$ cat config.mk
export PLATFORM = ihp-sg13g2
export DESIGN_NAME = dino_jump_ctrl
export DESIGN_NICKNAME = d
export VERILOG_FILES = /design/src/rtl/dino_jump_ctrl.sv
export SDC_FILE = /design/constraint.sdc
export NUM_CORES = 1
export LEC_CHECK = 0
export ABC_AREA = 1
export BUFFER_PORTS_ARGS = -buffer_cell sg13g2_buf_2
export CORE_MARGIN = 22
export CORE_UTILIZATION = 53
export CTS_BUF_LIST = sg13g2_buf_8
export DETAILED_ROUTE_END_ITERATION = 10
export GPL_TIMING_DRIVEN = 0
export PLACE_DENSITY = 0.84
export SKIP_CTS_REPAIR_TIMING = 1
export SYNTH_ARGS = -nofsm -noshare
export SYNTH_HDL_FRONTEND = slang
export SYNTH_SLANG_ARGS = --single-unit
$ cat constraint.sdc
create_clock -name clk -period 1 [get_ports clk]
set_clock_uncertainty 0.15 [all_clocks]
set_input_delay 0.15 -clock clk [delete_from_list [all_inputs] [get_ports clk]]
set_output_delay 0.15 -clock clk [all_outputs]
set_load 0.02 [all_outputs]
$ cat src/rtl/dino_jump_ctrl.sv
// Dino jump sequencer: frame-tick prescaler for the debouncers, jump capture/arbitration and jump-arc FSM.
// Optional feature macro DINO_AUTO_JUMP_EN: a held jump_btn level launches (and re-launches) jumps.
module dino_jump_ctrl #(
    parameter int unsigned TICK_DIV    = 4,
    parameter int unsigned RISE_STEP   = 4,
    parameter int unsigned FALL_STEP   = 4,
    parameter int unsigned JUMP_MAX    = 32,
    parameter int unsigned HANG_FRAMES = 3
) (
    input  logic       clk,
    input  logic       rst_n,
    input  logic       frame_tick,
    input  logic       jump_btn,
    input  logic       duck_btn,
    input  logic       game_over,
    output logic       deb_tick,
    output logic [5:0] dino_y,
    output logic       ducking,
    output logic       airborne,
    output logic       jump_start,
    output logic [2:0] dbg_state
);

    typedef enum logic [2:0] {
        S_RUN  = 3'd0,
        S_DUCK = 3'd1,
        S_RISE = 3'd2,
        S_HANG = 3'd3,
        S_FALL = 3'd4
    } state_e;

    localparam logic [3:0] PRESC_LAST = 4'(TICK_DIV - 1);
    localparam logic [6:0] RISE7      = 7'(RISE_STEP);
    localparam logic [6:0] FALL7      = 7'(FALL_STEP);
    localparam logic [6:0] MAX7       = 7'(JUMP_MAX);
    localparam logic [3:0] HANG4      = 4'(HANG_FRAMES);

    state_e     state_q, state_d;
    logic [3:0] presc_q, presc_d;
    logic       pend_q, pend_d;
    logic [3:0] hang_q, hang_d;
    logic [5:0] y_q, y_d;
    logic       jump_prev_q, jump_prev_d;

    logic       grounded;
    logic       jump_edge;
    logic       jump_req;
    logic [6:0] rise_sum;
    logic [6:0] rise_clip;
    logic [6:0] fall_clip;

    always_ff @(posedge clk) begin
        if (!rst_n) begin
            state_q     <= S_RUN;
            presc_q     <= '0;
            pend_q      <= 1'b0;
            hang_q      <= '0;
            y_q         <= '0;
            jump_prev_q <= 1'b0;
        end else begin
            state_q     <= state_d;
            presc_q     <= presc_d;
            pend_q      <= pend_d;
            hang_q      <= hang_d;
            y_q         <= y_d;
            jump_prev_q <= jump_prev_d;
        end
    end

    always_comb begin
        state_d     = state_q;
        presc_d     = presc_q;
        pend_d      = pend_q;
        hang_d      = hang_q;
        y_d         = y_q;
        jump_prev_d = jump_btn;
        deb_tick    = 1'b0;
        jump_start  = 1'b0;

        grounded  = (state_q == S_RUN) || (state_q == S_DUCK);
        jump_edge = jump_btn & ~jump_prev_q;
`ifdef DINO_AUTO_JUMP_EN
        jump_req  = grounded & (pend_q | jump_edge | jump_btn);
`else
        jump_req  = grounded & (pend_q | jump_edge);
`endif

        // 7-bit intermediates so the step cannot wrap before saturation.
        rise_sum  = {1'b0, y_q} + RISE7;
        rise_clip = (rise_sum >= MAX7) ? MAX7 : rise_sum;
        fall_clip = ({1'b0, y_q} > FALL7) ? ({1'b0, y_q} - FALL7) : 7'd0;

        if (frame_tick) begin
            if (presc_q == PRESC_LAST) begin
                deb_tick = 1'b1;
                presc_d  = '0;
            end else begin
                presc_d = presc_q + 4'd1;
            end
        end

        // Edges seen while airborne are dropped; a pending jump lives until the next tick.
        if (game_over || frame_tick) begin
            pend_d = 1'b0;
        end else if (grounded && jump_edge) begin
            pend_d = 1'b1;
        end

        if (frame_tick && !game_over) begin
            case (state_q)
                S_RUN, S_DUCK: begin
                    if (jump_req) begin
                        state_d    = S_RISE;
                        jump_start = 1'b1;
                    end else if (duck_btn) begin
                        state_d = S_DUCK;
                    end else begin
                        state_d = S_RUN;
                    end
                end
                S_RISE: begin
                    if (duck_btn) begin
                        state_d = S_FALL;
                    end else begin
                        y_d = rise_clip[5:0];
                        if (rise_clip == MAX7) begin
                            state_d = S_HANG;
                            hang_d  = HANG4;
                        end
                    end
                end
                S_HANG: begin
                    if (duck_btn || hang_q == 4'd1) begin
                        state_d = S_FALL;
                    end else begin
                        hang_d = hang_q - 4'd1;
                    end
                end
                S_FALL: begin
                    y_d = fall_clip[5:0];
                    if (fall_clip == 7'd0) begin
                        state_d = duck_btn ? S_DUCK : S_RUN;
                    end
                end
                default: state_d = S_RUN;
            endcase
        end
    end

    assign dino_y    = y_q;
    assign ducking   = (state_q == S_DUCK);
    assign airborne  = (state_q == S_RISE) || (state_q == S_HANG) || (state_q == S_FALL);
    assign dbg_state = state_q;

endmodule

-- Word level (Yosys, flattened, before mapping)
Cells that the tools add are included.
- bitwise operators: 5
- $add $sub $neg: 4
- muxes and demuxes: 21
- equal/unequal tests: 13
- reduce and logical (&&, ||, !) cells: 17
- $lt $le $gt $ge: 2
- operator list (cell ; count):
    $mux 4 ; 4
    $mux 7 ; 2
    $mux 3 ; 4
    $pmux 3 s4 ; 1
    $pmux 6 s2 ; 1
    $ne 2x2->1 const B ; 5
    $pmux 4 s2 ; 1
    $add 6x3->7 const B ; 1
    $eq 7x6->1 const B ; 1
    $ge 7x6->1 const B ; 1
    $logic_not 7->1 ; 1
    $sub 6x3->7 const B ; 1
    $eq 3x2->1 const B ; 2
    $gt 6x3->1 const B ; 1
    $mux 1 ; 6
    $mux 6 ; 1
    $logic_or 1x1->1 ; 5
    $reduce_and 5->1 ; 1
    $add 4x1->4 const B ; 1
    $eq 4x1->1 const B ; 1
    $eq 4x2->1 const B ; 1
    $reduce_and 4->1 ; 1
    $reduce_bool 2->1 ; 2
    $reduce_or 2->1 ; 2
    other kinds (12) ; 15
- bits in registers: 19
- input port bits: 6
- word-level logic and storage cells: 68

-- Longest topological paths before layout
Gate-level depths: netlist of the first run.
- word-level depth: 7
- gate-level depth with buffers: 10
- depth with buffers taken out: 10

-- Least setup slack after synthesis of the first run
Ideal clock, no wire load.
- kind: flip-flop to flip-flop
- start: register state_q[1] (netlist: dbg_state[1])
- end: register y_q[2] (netlist: dino_y[2])
- slack: -196 ps
- period minus slack after synthesis: 1196 ps
- data arrival time: 924 ps
- data required time: 728 ps
- stages on the path, launching flop included: 9
- path buffers: 0
- path through: dfrbpq_1 -> nand2_2 -> nor2_1 -> inv_1 -> nand2_1 -> nor2b_2 -> inv_2 -> o21ai_1 -> nor2_1
- longest elaborated chain between the ends: 3
- elaborated cells on any way between the ends: 6
- classes of those cells: eq/ne: 3; mux: 1; reduce/logical: 2
- ends and longest elaborated chain (element ; line ; text):
    start: declaration ; 38 ; state_e state_q, state_d;
    start signal: assignment ; 61 ; state_q <= state_d;
    $eq 3x2->1 or $eq 3x3->1 (tied branches) ; 110 ; case (state_q)
    $ne 2x2->1 (no line) or $reduce_bool 2->1 (tied branches) ; - ;
    $reduce_and 3->1 (no line) ; - ;
    end signal: assignment ; 65 ; y_q <= y_d;
    end: declaration ; 42 ; logic [5:0] y_q, y_d;
Several ways; a longest one is shown, not always the timed one.
A chain may end at the register's enable or synchronous reset.

-- Worst setup path in the final report of the first run
- start: register state_q[1] (netlist: dbg_state[1])
- end: register y_q[3] (netlist: dino_y[3])
Same word-level chain as after synthesis.

==> flow_summary.json, run 1 <==
{
  "first_pass_iters": 4,
  "vias": 1229,
  "drv_cap": 0,
  "regArea_um2": 943,
  "grt.metal4_usage": 0,
  "violations": "setup timing",
  "place_congestion": 0.487,
  "core_area_um2": 3800,
  "finalHoldViolations": 0,
  "num_antenna_cells": 0,
  "grt_first_pass_wirelength_um": 5900,
  "grt_use_metal3": 0.0708,
  "start_util": 0.553,
  "gr-total-overflow": 0,
  "die_y_um": 107,
  "critPathRequiredTime_ns": 0.86,
  "fin_crit_sh": 1.23,
  "worstMarginPinSlew_ns": 0.205,
  "wl_per_cell_um": 17.9,
  "max_freq_mhz": 812,
  "synth_top_area_frac": 0.443,
  "place_hpwl_um": 2930,
  "nets": 243,
  "drt-initial-drc-count": 84,
  "cts_tree": "done",
  "startpoint_type": "flip-flop",
  "rsz0062_at_grt": "true",
  "ys_warn_count": 1,
  "crit_fanout": 5,
  "drv_fanout": 0,
  "grt_max_degree": 9,
  "max-clock-path-buffers": 2,
  "hp-class": "input pin to flip-flop",
  "cp.arrival_ns": 1.10,
  "drc": 0,
  "viasPerCell": 5.21,
  "metal4_wirelength_um": 164,
  "grt.busiest_layer": "Metal2",
  "grt_pass1_vias": 1077,
  "clock-sinks": 19,
  "wl_metal3_um": 1560,
  "dp_cells": 205,
  "power.leakage_nw": 73.6,
  "synthesis.instances": 168,
  "setup_violations": 15,
  "area_delta_synth_final_pct": 34.6,
  "cts.clk_slew.worst_paths_ns": 0.03,
  "fin_crit_ns": 1.23,
  "critical_path_class": "flip-flop to flip-flop",
  "cts-root-buf": "buf_8",
  "status": "finished with violations",
  "synth_largest_area_cell": "dfrbpq_1",
  "io_pins": 19,
  "fp.dieW_um": 107,
  "port_buffers": 18,
  "vdd_ir_drop_max_mv": 7.04,
  "synth.avg_cell_area_um2": 12.5,
  "die-area_um2": 11400,
  "powerDensity_nw_per_um2": 656,
  "multi_input_comb_area_um2": 1120,
  "ys_top_cells_by_area": "dfrbpq_1 (44%), nand2_1 (15%), nor2_1 (8.3%), inv_1 (4.9%), a21oi_1 (4.7%)",
  "finish.cell_count_without_fillers": 236,
  "final_layout_size_suffix_gt1_frac": 0.275,
  "tap-cell-count": 0,
  "reg2reg_slack_ns": -0.23,
  "clk_latency_ns": 0.14,
  "fillerInstances": 196,
  "drt-total-wl_um": 4220,
  "ant_nets": 0,
  "mappedNetlistArea_um2": 2100,
  "metal2_usage": 0.129,
  "ys_types": 20,
  "worst_setup_path_end_kind": "flip-flop",
  "yosysMostFrequentCell": "nand2_1",
  "htreeDepth": 2,
  "wirelength_metal2_um": 2500,
  "antenna_found_initial": 0,
  "synthTopCellsByCount": "nand2_1 (44), nor2_1 (24), dfrbpq_1 (19), inv_1 (19), a21oi_1 (11)",
  "placementRows": 16,
  "fin_ws_ns": -0.231,
  "ys_seq_elements": 19,
  "synth_ff_type": "dfrbpq_1",
  "slew_viol_final": 0,
  "hold_ws_ns": 0.0113,
  "cts_buffers": 5,
  "seq_area_frac_synth": 0.443,
  "grt_util_all_layers": 0.0479,
  "slew_headroom": 0.918
}
## area by class of cell
class                   instances  share of cell area
clock buffers                   5              0.0417
inverters                      23              0.0500
tie cells                      19              0.0487
clock inverters                 1             0.00192
flip-flops and latches         19               0.333
multi-input cells             124               0.395
repair buffers                 44               0.127
plain buffers                   1             0.00256
## power breakdown
part | switching (mW) | internal [mW]
Sequential | 0.0162 | 1.06
Clock | 0.194 | 0.370
Combinational | 0.123 | 0.0882
## layer usage
metal / part of all wire / vias to the layer above
Metal5: 0 / -
Metal4: 0.039 / 0
Metal3: 0.37 / 29
Metal2: 0.59 / 538
Metal1: - / 662
## sequential cells by signal (all words and copies together), names as in the netlist
signal	count
dino_y	6
hang_q	4
presc_q	4
dbg_state	3
jump_prev_q	1
pend_q	1
## cell usage in the layout (no fill, tap or decap), types with 5 or more instances in the layout
master and instances:
nand2_2 12, dfrbpq_1 12, tiehi 19, o21ai_1 8, dfrbpq_2 7, buf_2 22, buf_1 23, inv_2 6
nand3_1 9, nor2_2 5, nor3_1 6, a21oi_1 11, buf_8 5, inv_1 17, nand2_1 33, nor2_1 19
nor2b_1 6
## metrics by stage
stage / utilization / TNS (ns) / power (mW) / instance area, um2 / setup slack (ns)
after CTS: 0.667 / -3.21 / 1.82 / 2540 / -0.304
after detailed placement: 0.635 / -2.90 / 1.25 / 2410 / -0.294
after floorplan: - / -1.26 / 1.20 / 2240 / -0.158
after global placement: 0.633 / -2.70 / 1.25 / 2410 / -0.295
final: 0.744 / -2.45 / 1.86 / 2830 / -0.231
after global routing: 0.744 / -3.72 / 1.92 / 2830 / -0.327
## final timing paths
| kind | from | end | depth (start not counted) |
|---|---|---|---|
| min reg2reg | dino_y[1] | dino_y[1] | 1 |
| min | jump_btn | jump_prev_q | 3 |
| max | dbg_state[1] | dino_y[3] | 8 |
| max reg2reg | dbg_state[1] | dino_y[3] | 8 |
## cell families (layout without fill, tap and decap cells)
family / after synthesis / after routing / synth area share
simple gates: 102 / 102 / 0.386
buf+inv: 24 / 74 / 0.0682
compound gates: 21 / 21 / 0.0932
flops: 19 / 19 / 0.443
other cells: 1 / 19 / 0.00345
xor+xnor: 1 / 1 / 0.00690
## critical path, cell delays in order, from the launching register on
cell      delay [ns]
dfrbpq_2        0.20
inv_2           0.04
nand3_1         0.15
buf_2           0.13
nand2b_2        0.13
buf_2           0.10
nand2_2         0.03
nand3_1         0.08
a21oi_1         0.09
No activity file was read; power rests on OpenSTA's default activity.
==> inputs of run 2 (changes only) <==
CTS_BUF_LIST = sg13g2_buf_2 sg13g2_buf_4 sg13g2_buf_8   (was sg13g2_buf_8)
==> flow_summary.json, run 2 (synthesis gave the netlist of run 1 again) <==
{
  "cp.arrival_ns": 1.17,
  "drc": 0,
  "utilization": 0.742,
  "finish.cell_count_without_fillers": 241,
  "io_pins": 19,
  "grt_util_all_layers": 0.0476,
  "area_delta_synth_final_pct": 34.3,
  "regArea_um2": 947,
  "cts_tree": "done",
  "slowest_delay_ns": 0.21,
  "fp.dieW_um": 107,
  "max_freq_mhz": 803,
  "viasPerCell": 5.39,
  "finalHoldViolations": 0,
  "most-common-layout-cells": "nand2_1 (32), buf_2 (28), buf_1 (25)",
  "vdd_ir_drop_max_mv": 6.96,
  "cts-root-buf": "buf_2",
  "cts.clk_slew.worst_paths_ns": 0.06,
  "core_area_um2": 3800,
  "slew_viol_final": 0,
  "drv_fanout": 0,
  "drt-total-wl_um": 4420,
  "place_hpwl_um": 2930,
  "drv_cap": 0,
  "gr-total-overflow": 0,
  "status": "finished with violations",
  "die_y_um": 107,
  "fin_crit_sh": 1.25,
  "vias": 1298,
  "antenna_found_initial": 0,
  "placementRows": 16,
  "largest_reg_flops": 6,
  "startpoint_type": "flip-flop",
  "final_common_cell": "nand2_1",
  "fin_ws_ns": -0.245,
  "critical_path_class": "flip-flop to flip-flop",
  "clk_latency_ns": 0.19,
  "critPathRequiredTime_ns": 0.92,
  "num_antenna_cells": 0,
  "first_pass_iters": 4,
  "wl_metal3_um": 1640,
  "fillerInstances": 199,
  "wl_per_cell_um": 18.3,
  "worstMarginPinSlew_ns": 0.200,
  "start_util": 0.553,
  "fin_crit_ns": 1.25,
  "clock-sinks": 19,
  "htreeDepth": 2,
  "drt-initial-drc-count": 146,
  "ant_nets": 0,
  "hp-class": "input pin to flip-flop",
  "dp_cells": 205,
  "worstPathCellList": "inv_2 -> nand3_1 -> buf_2 -> nand2b_2 -> buf_2 -> nand2_2 -> nand3_1 -> a21oi_1",
  "power_mw": 1.56,
  "reg2reg_slack_ns": -0.25,
  "wirelength_metal2_um": 2580,
  "violations": "setup timing",
  "setup_violations": 17,
  "crit_fanout": 5,
  "grt_max_degree": 9,
  "port_buffers": 18,
  "nets": 248,
  "multi_input_comb_area_um2": 1120,
  "cts_buffers": 5,
  "powerDensity_nw_per_um2": 554,
  "place_congestion": 0.487,
  "rsz0062_at_grt": "true",
  "worst_setup_path_end_kind": "flip-flop",
  "slew_headroom": 0.920,
  "hold_ws_ns": 0.000181,
  "die-area_um2": 11400,
  "metal4_wirelength_um": 198,
  "power.leakage_nw": 73.7,
  "worst_path_max_delay_cell": "dfrbpq_2",
  "final_layout_size_suffix_gt1_frac": 0.286,
  "max-clock-path-buffers": 2,
  "tap-cell-count": 0,
  "grt_pass1_vias": 1074,
  "grt_first_pass_wirelength_um": 5880
}
-- run 2: final timing paths --
check | start | to | cells after the start
max reg2reg | dbg_state[1] | dino_y[3] | 8
min | game_over | pend_q | 4
max | dbg_state[1] | dino_y[3] | 8
min reg2reg | dino_y[1] | dino_y[1] | 1
-- run 2: worst max-delay path: cells and delay by family, from the launching register on --
family | cells | cell delay (ns)
and+or+nand+nor | 4 | 0.40
AOI/OAI and AO/OA | 1 | 0.09
buffers and inverters | 3 | 0.28
DFF | 1 | 0.21
-- run 2: routing by layer --
metal   vias to the layer above  track usage  part of all wire
Metal1                      669            -                 -
Metal2                      587        0.132              0.58
Metal3                       42       0.0676              0.37
Metal4                        0            0             0.045
Metal5                        -            0                 0
-- run 2: per-stage QoR --
| stage | TNS, ns | area (um2) | worst slack (ns) |
|---|---|---|---|
| final | -2.75 | 2820 | -0.245 |
| after global routing | -4.09 | 2820 | -0.331 |
| after CTS | -3.42 | 2460 | -0.300 |
| after detailed placement | -2.90 | 2410 | -0.294 |
| after global placement | -2.70 | 2410 | -0.295 |
| after floorplan | -1.26 | 2240 | -0.158 |
-- run 2: layout make-up --
class                           instances  area share
Sequential cell                        19       0.335
Buffer                                  1     0.00257
Timing Repair Buffer                   49       0.147
Clock buffer                            5      0.0161
Multi-Input combinational cell        124       0.398
Clock inverter                          1     0.00193
Tie cell                               19      0.0488
Inverter                               23      0.0501
-- run 2: report_power, final --
| group | total, mW | switching [mW] | internal (mW) |
|---|---|---|---|
| Clock | 0.266 | 0.164 | 0.102 |
| Combinational | 0.225 | 0.129 | 0.0959 |
| Sequential | 1.07 | 0.0157 | 1.06 |
==> inputs of run 3 (changes only) <==
CAP_MARGIN = 25   (was not set)
CTS_CLUSTER_DIAMETER = 150   (was not set)
GPL_TIMING_DRIVEN = not set   (was 0)
==> flow_summary.json, run 3 (synthesis gave the netlist of run 1 again) <==
{
  "status": "finished with violations",
  "violations": "setup timing",
  "fp.dieW_um": 107,
  "setup_tns_ns": -2.04,
  "drt-initial-drc-count": 105,
  "fillerInstances": 165,
  "powerDensity_nw_per_um2": 533,
  "multi_input_comb_area_um2": 1120,
  "hp-class": "input pin to flip-flop",
  "htreeDepth": 2,
  "critical_path_class": "flip-flop to flip-flop",
  "crit_fanout": 4,
  "dp_slack_ns": -0.199,
  "regArea_um2": 940,
  "viasPerCell": 5.20,
  "finish.cell_count_without_fillers": 264,
  "power.leakage_nw": 70.5,
  "startpoint_type": "flip-flop",
  "place_hpwl_um": 3450,
  "worstMarginPinSlew_ns": 0.174,
  "first_pass_iters": 4,
  "drv_fanout": 0,
  "wl_per_cell_um": 17.6,
  "cts.clk_slew.worst_paths_ns": 0.07,
  "tap-cell-count": 0,
  "max_freq_mhz": 848,
  "rsz0062_at_grt": "true",
  "finalHoldViolations": 0,
  "num_antenna_cells": 0,
  "cts_tree": "done",
  "cp.arrival_ns": 1.09,
  "core_area_um2": 3800,
  "grt_max_degree": 9,
  "fin_crit_ns": 1.18,
  "fin_crit_sh": 1.18,
  "area_delta_synth_final_pct": 41.4,
  "antenna_found_initial": 0,
  "slew_viol_final": 0,
  "gr-total-overflow": 0,
  "start_util": 0.553,
  "io_pins": 19,
  "clk_latency_ns": 0.19,
  "drv_cap": 0,
  "setup_violations": 17,
  "clock-sinks": 19,
  "fin_ws_ns": -0.179,
  "die-area_um2": 11400,
  "final_common_cell": "buf_1",
  "placementRows": 16,
  "place_congestion": 0.488,
  "ant_nets": 0,
  "die_y_um": 107,
  "grt_util_all_layers": 0.0548,
  "power_mw": 1.58,
  "vias": 1372,
  "max-clock-path-buffers": 2,
  "critPathRequiredTime_ns": 0.91,
  "most-common-layout-cells": "buf_1 (48), nand2_1 (35), buf_2 (28)",
  "grt_pass1_vias": 1267,
  "largest_reg_flops": 6,
  "port_buffers": 18,
  "vdd_ir_drop_max_mv": 6.60,
  "grt_first_pass_wirelength_um": 6800,
  "cts-root-buf": "buf_2",
  "nets": 271,
  "slew_headroom": 0.931,
  "cts_buffers": 5,
  "final_layout_size_suffix_gt1_frac": 0.239,
  "worst_setup_path_end_kind": "flip-flop",
  "drc": 0,
  "dp_cells": 248,
  "drt-total-wl_um": 4650
}
## run 3: cell count changes in the layout (fill, tap and decap cells not counted)
| cell | delta |
|---|---|
| inv_2 | -1 |
| nand2_1 | +3 |
| buf_4 | +1 |
| dfrbpq_2 | -4 |
| dlygate4sd3_1 | -1 |
| nand2_2 | -3 |
| buf_1 | +23 |
| inv_1 | +1 |
| a21oi_1 | -1 |
| dfrbpq_1 | +4 |
| a21oi_2 | +1 |
## run 3: path summary, 6_finish.rpt
check,slack [ns],start,depth (start not counted),to
worst max-delay path,-0.18,dbg_state[1],8,dino_y[4]
worst max register to register,-0.18,dbg_state[1],8,dino_y[4]
worst min register to register,0.18,presc_q[0],2,presc_q[0]
worst min-delay path,0.06,game_over,5,pend_q
## run 3: cell type report
cell class | count | area share
Clock buffer | 5 | 0.0153
Clock inverter | 1 | 0.00183
Inverter | 23 | 0.0470
Multi-Input combinational cell | 124 | 0.376
Sequential cell | 19 | 0.316
Tie cell | 19 | 0.0464
Timing Repair Buffer | 73 | 0.198
## run 3: critical path: stages (launching register included)
cell      delay [ns]
dfrbpq_2        0.21
inv_2           0.03
nand3_1         0.13
buf_2           0.12
nand2b_2        0.14
buf_1           0.09
a21oi_2         0.07
nor3_2          0.04
nor2_1          0.06
## run 3: routing by layer
| layer | routed length [um] | GRT usage | up-vias |
|---|---|---|---|
| Metal5 | 0 | 0 | - |
| Metal4 | 360 | 0 | 0 |
| Metal3 | 1730 | 0.0760 | 61 |
| Metal2 | 2560 | 0.154 | 594 |
| Metal1 | - | - | 717 |
## run 3: metrics by stage
stage / hold slack (ns) / area [um2] / util
6_report: 0.0560 / 2970 / 0.782
5_1_grt: 0.0537 / 2970 / 0.782
4_1_cts: -0.0558 / 2780 / 0.731
3_5_place_dp: 0.159 / 2730 / 0.718
3_3_place_gp: 0.136 / 2730 / 0.718
2_1_floorplan: 0.0794 / 2240 / -
## run 3: power by group
group / total [mW] / internal (mW) / switching [mW]
clock: 0.281 / 0.103 / 0.178
combinational: 0.237 / 0.103 / 0.134
sequential: 1.07 / 1.05 / 0.0128
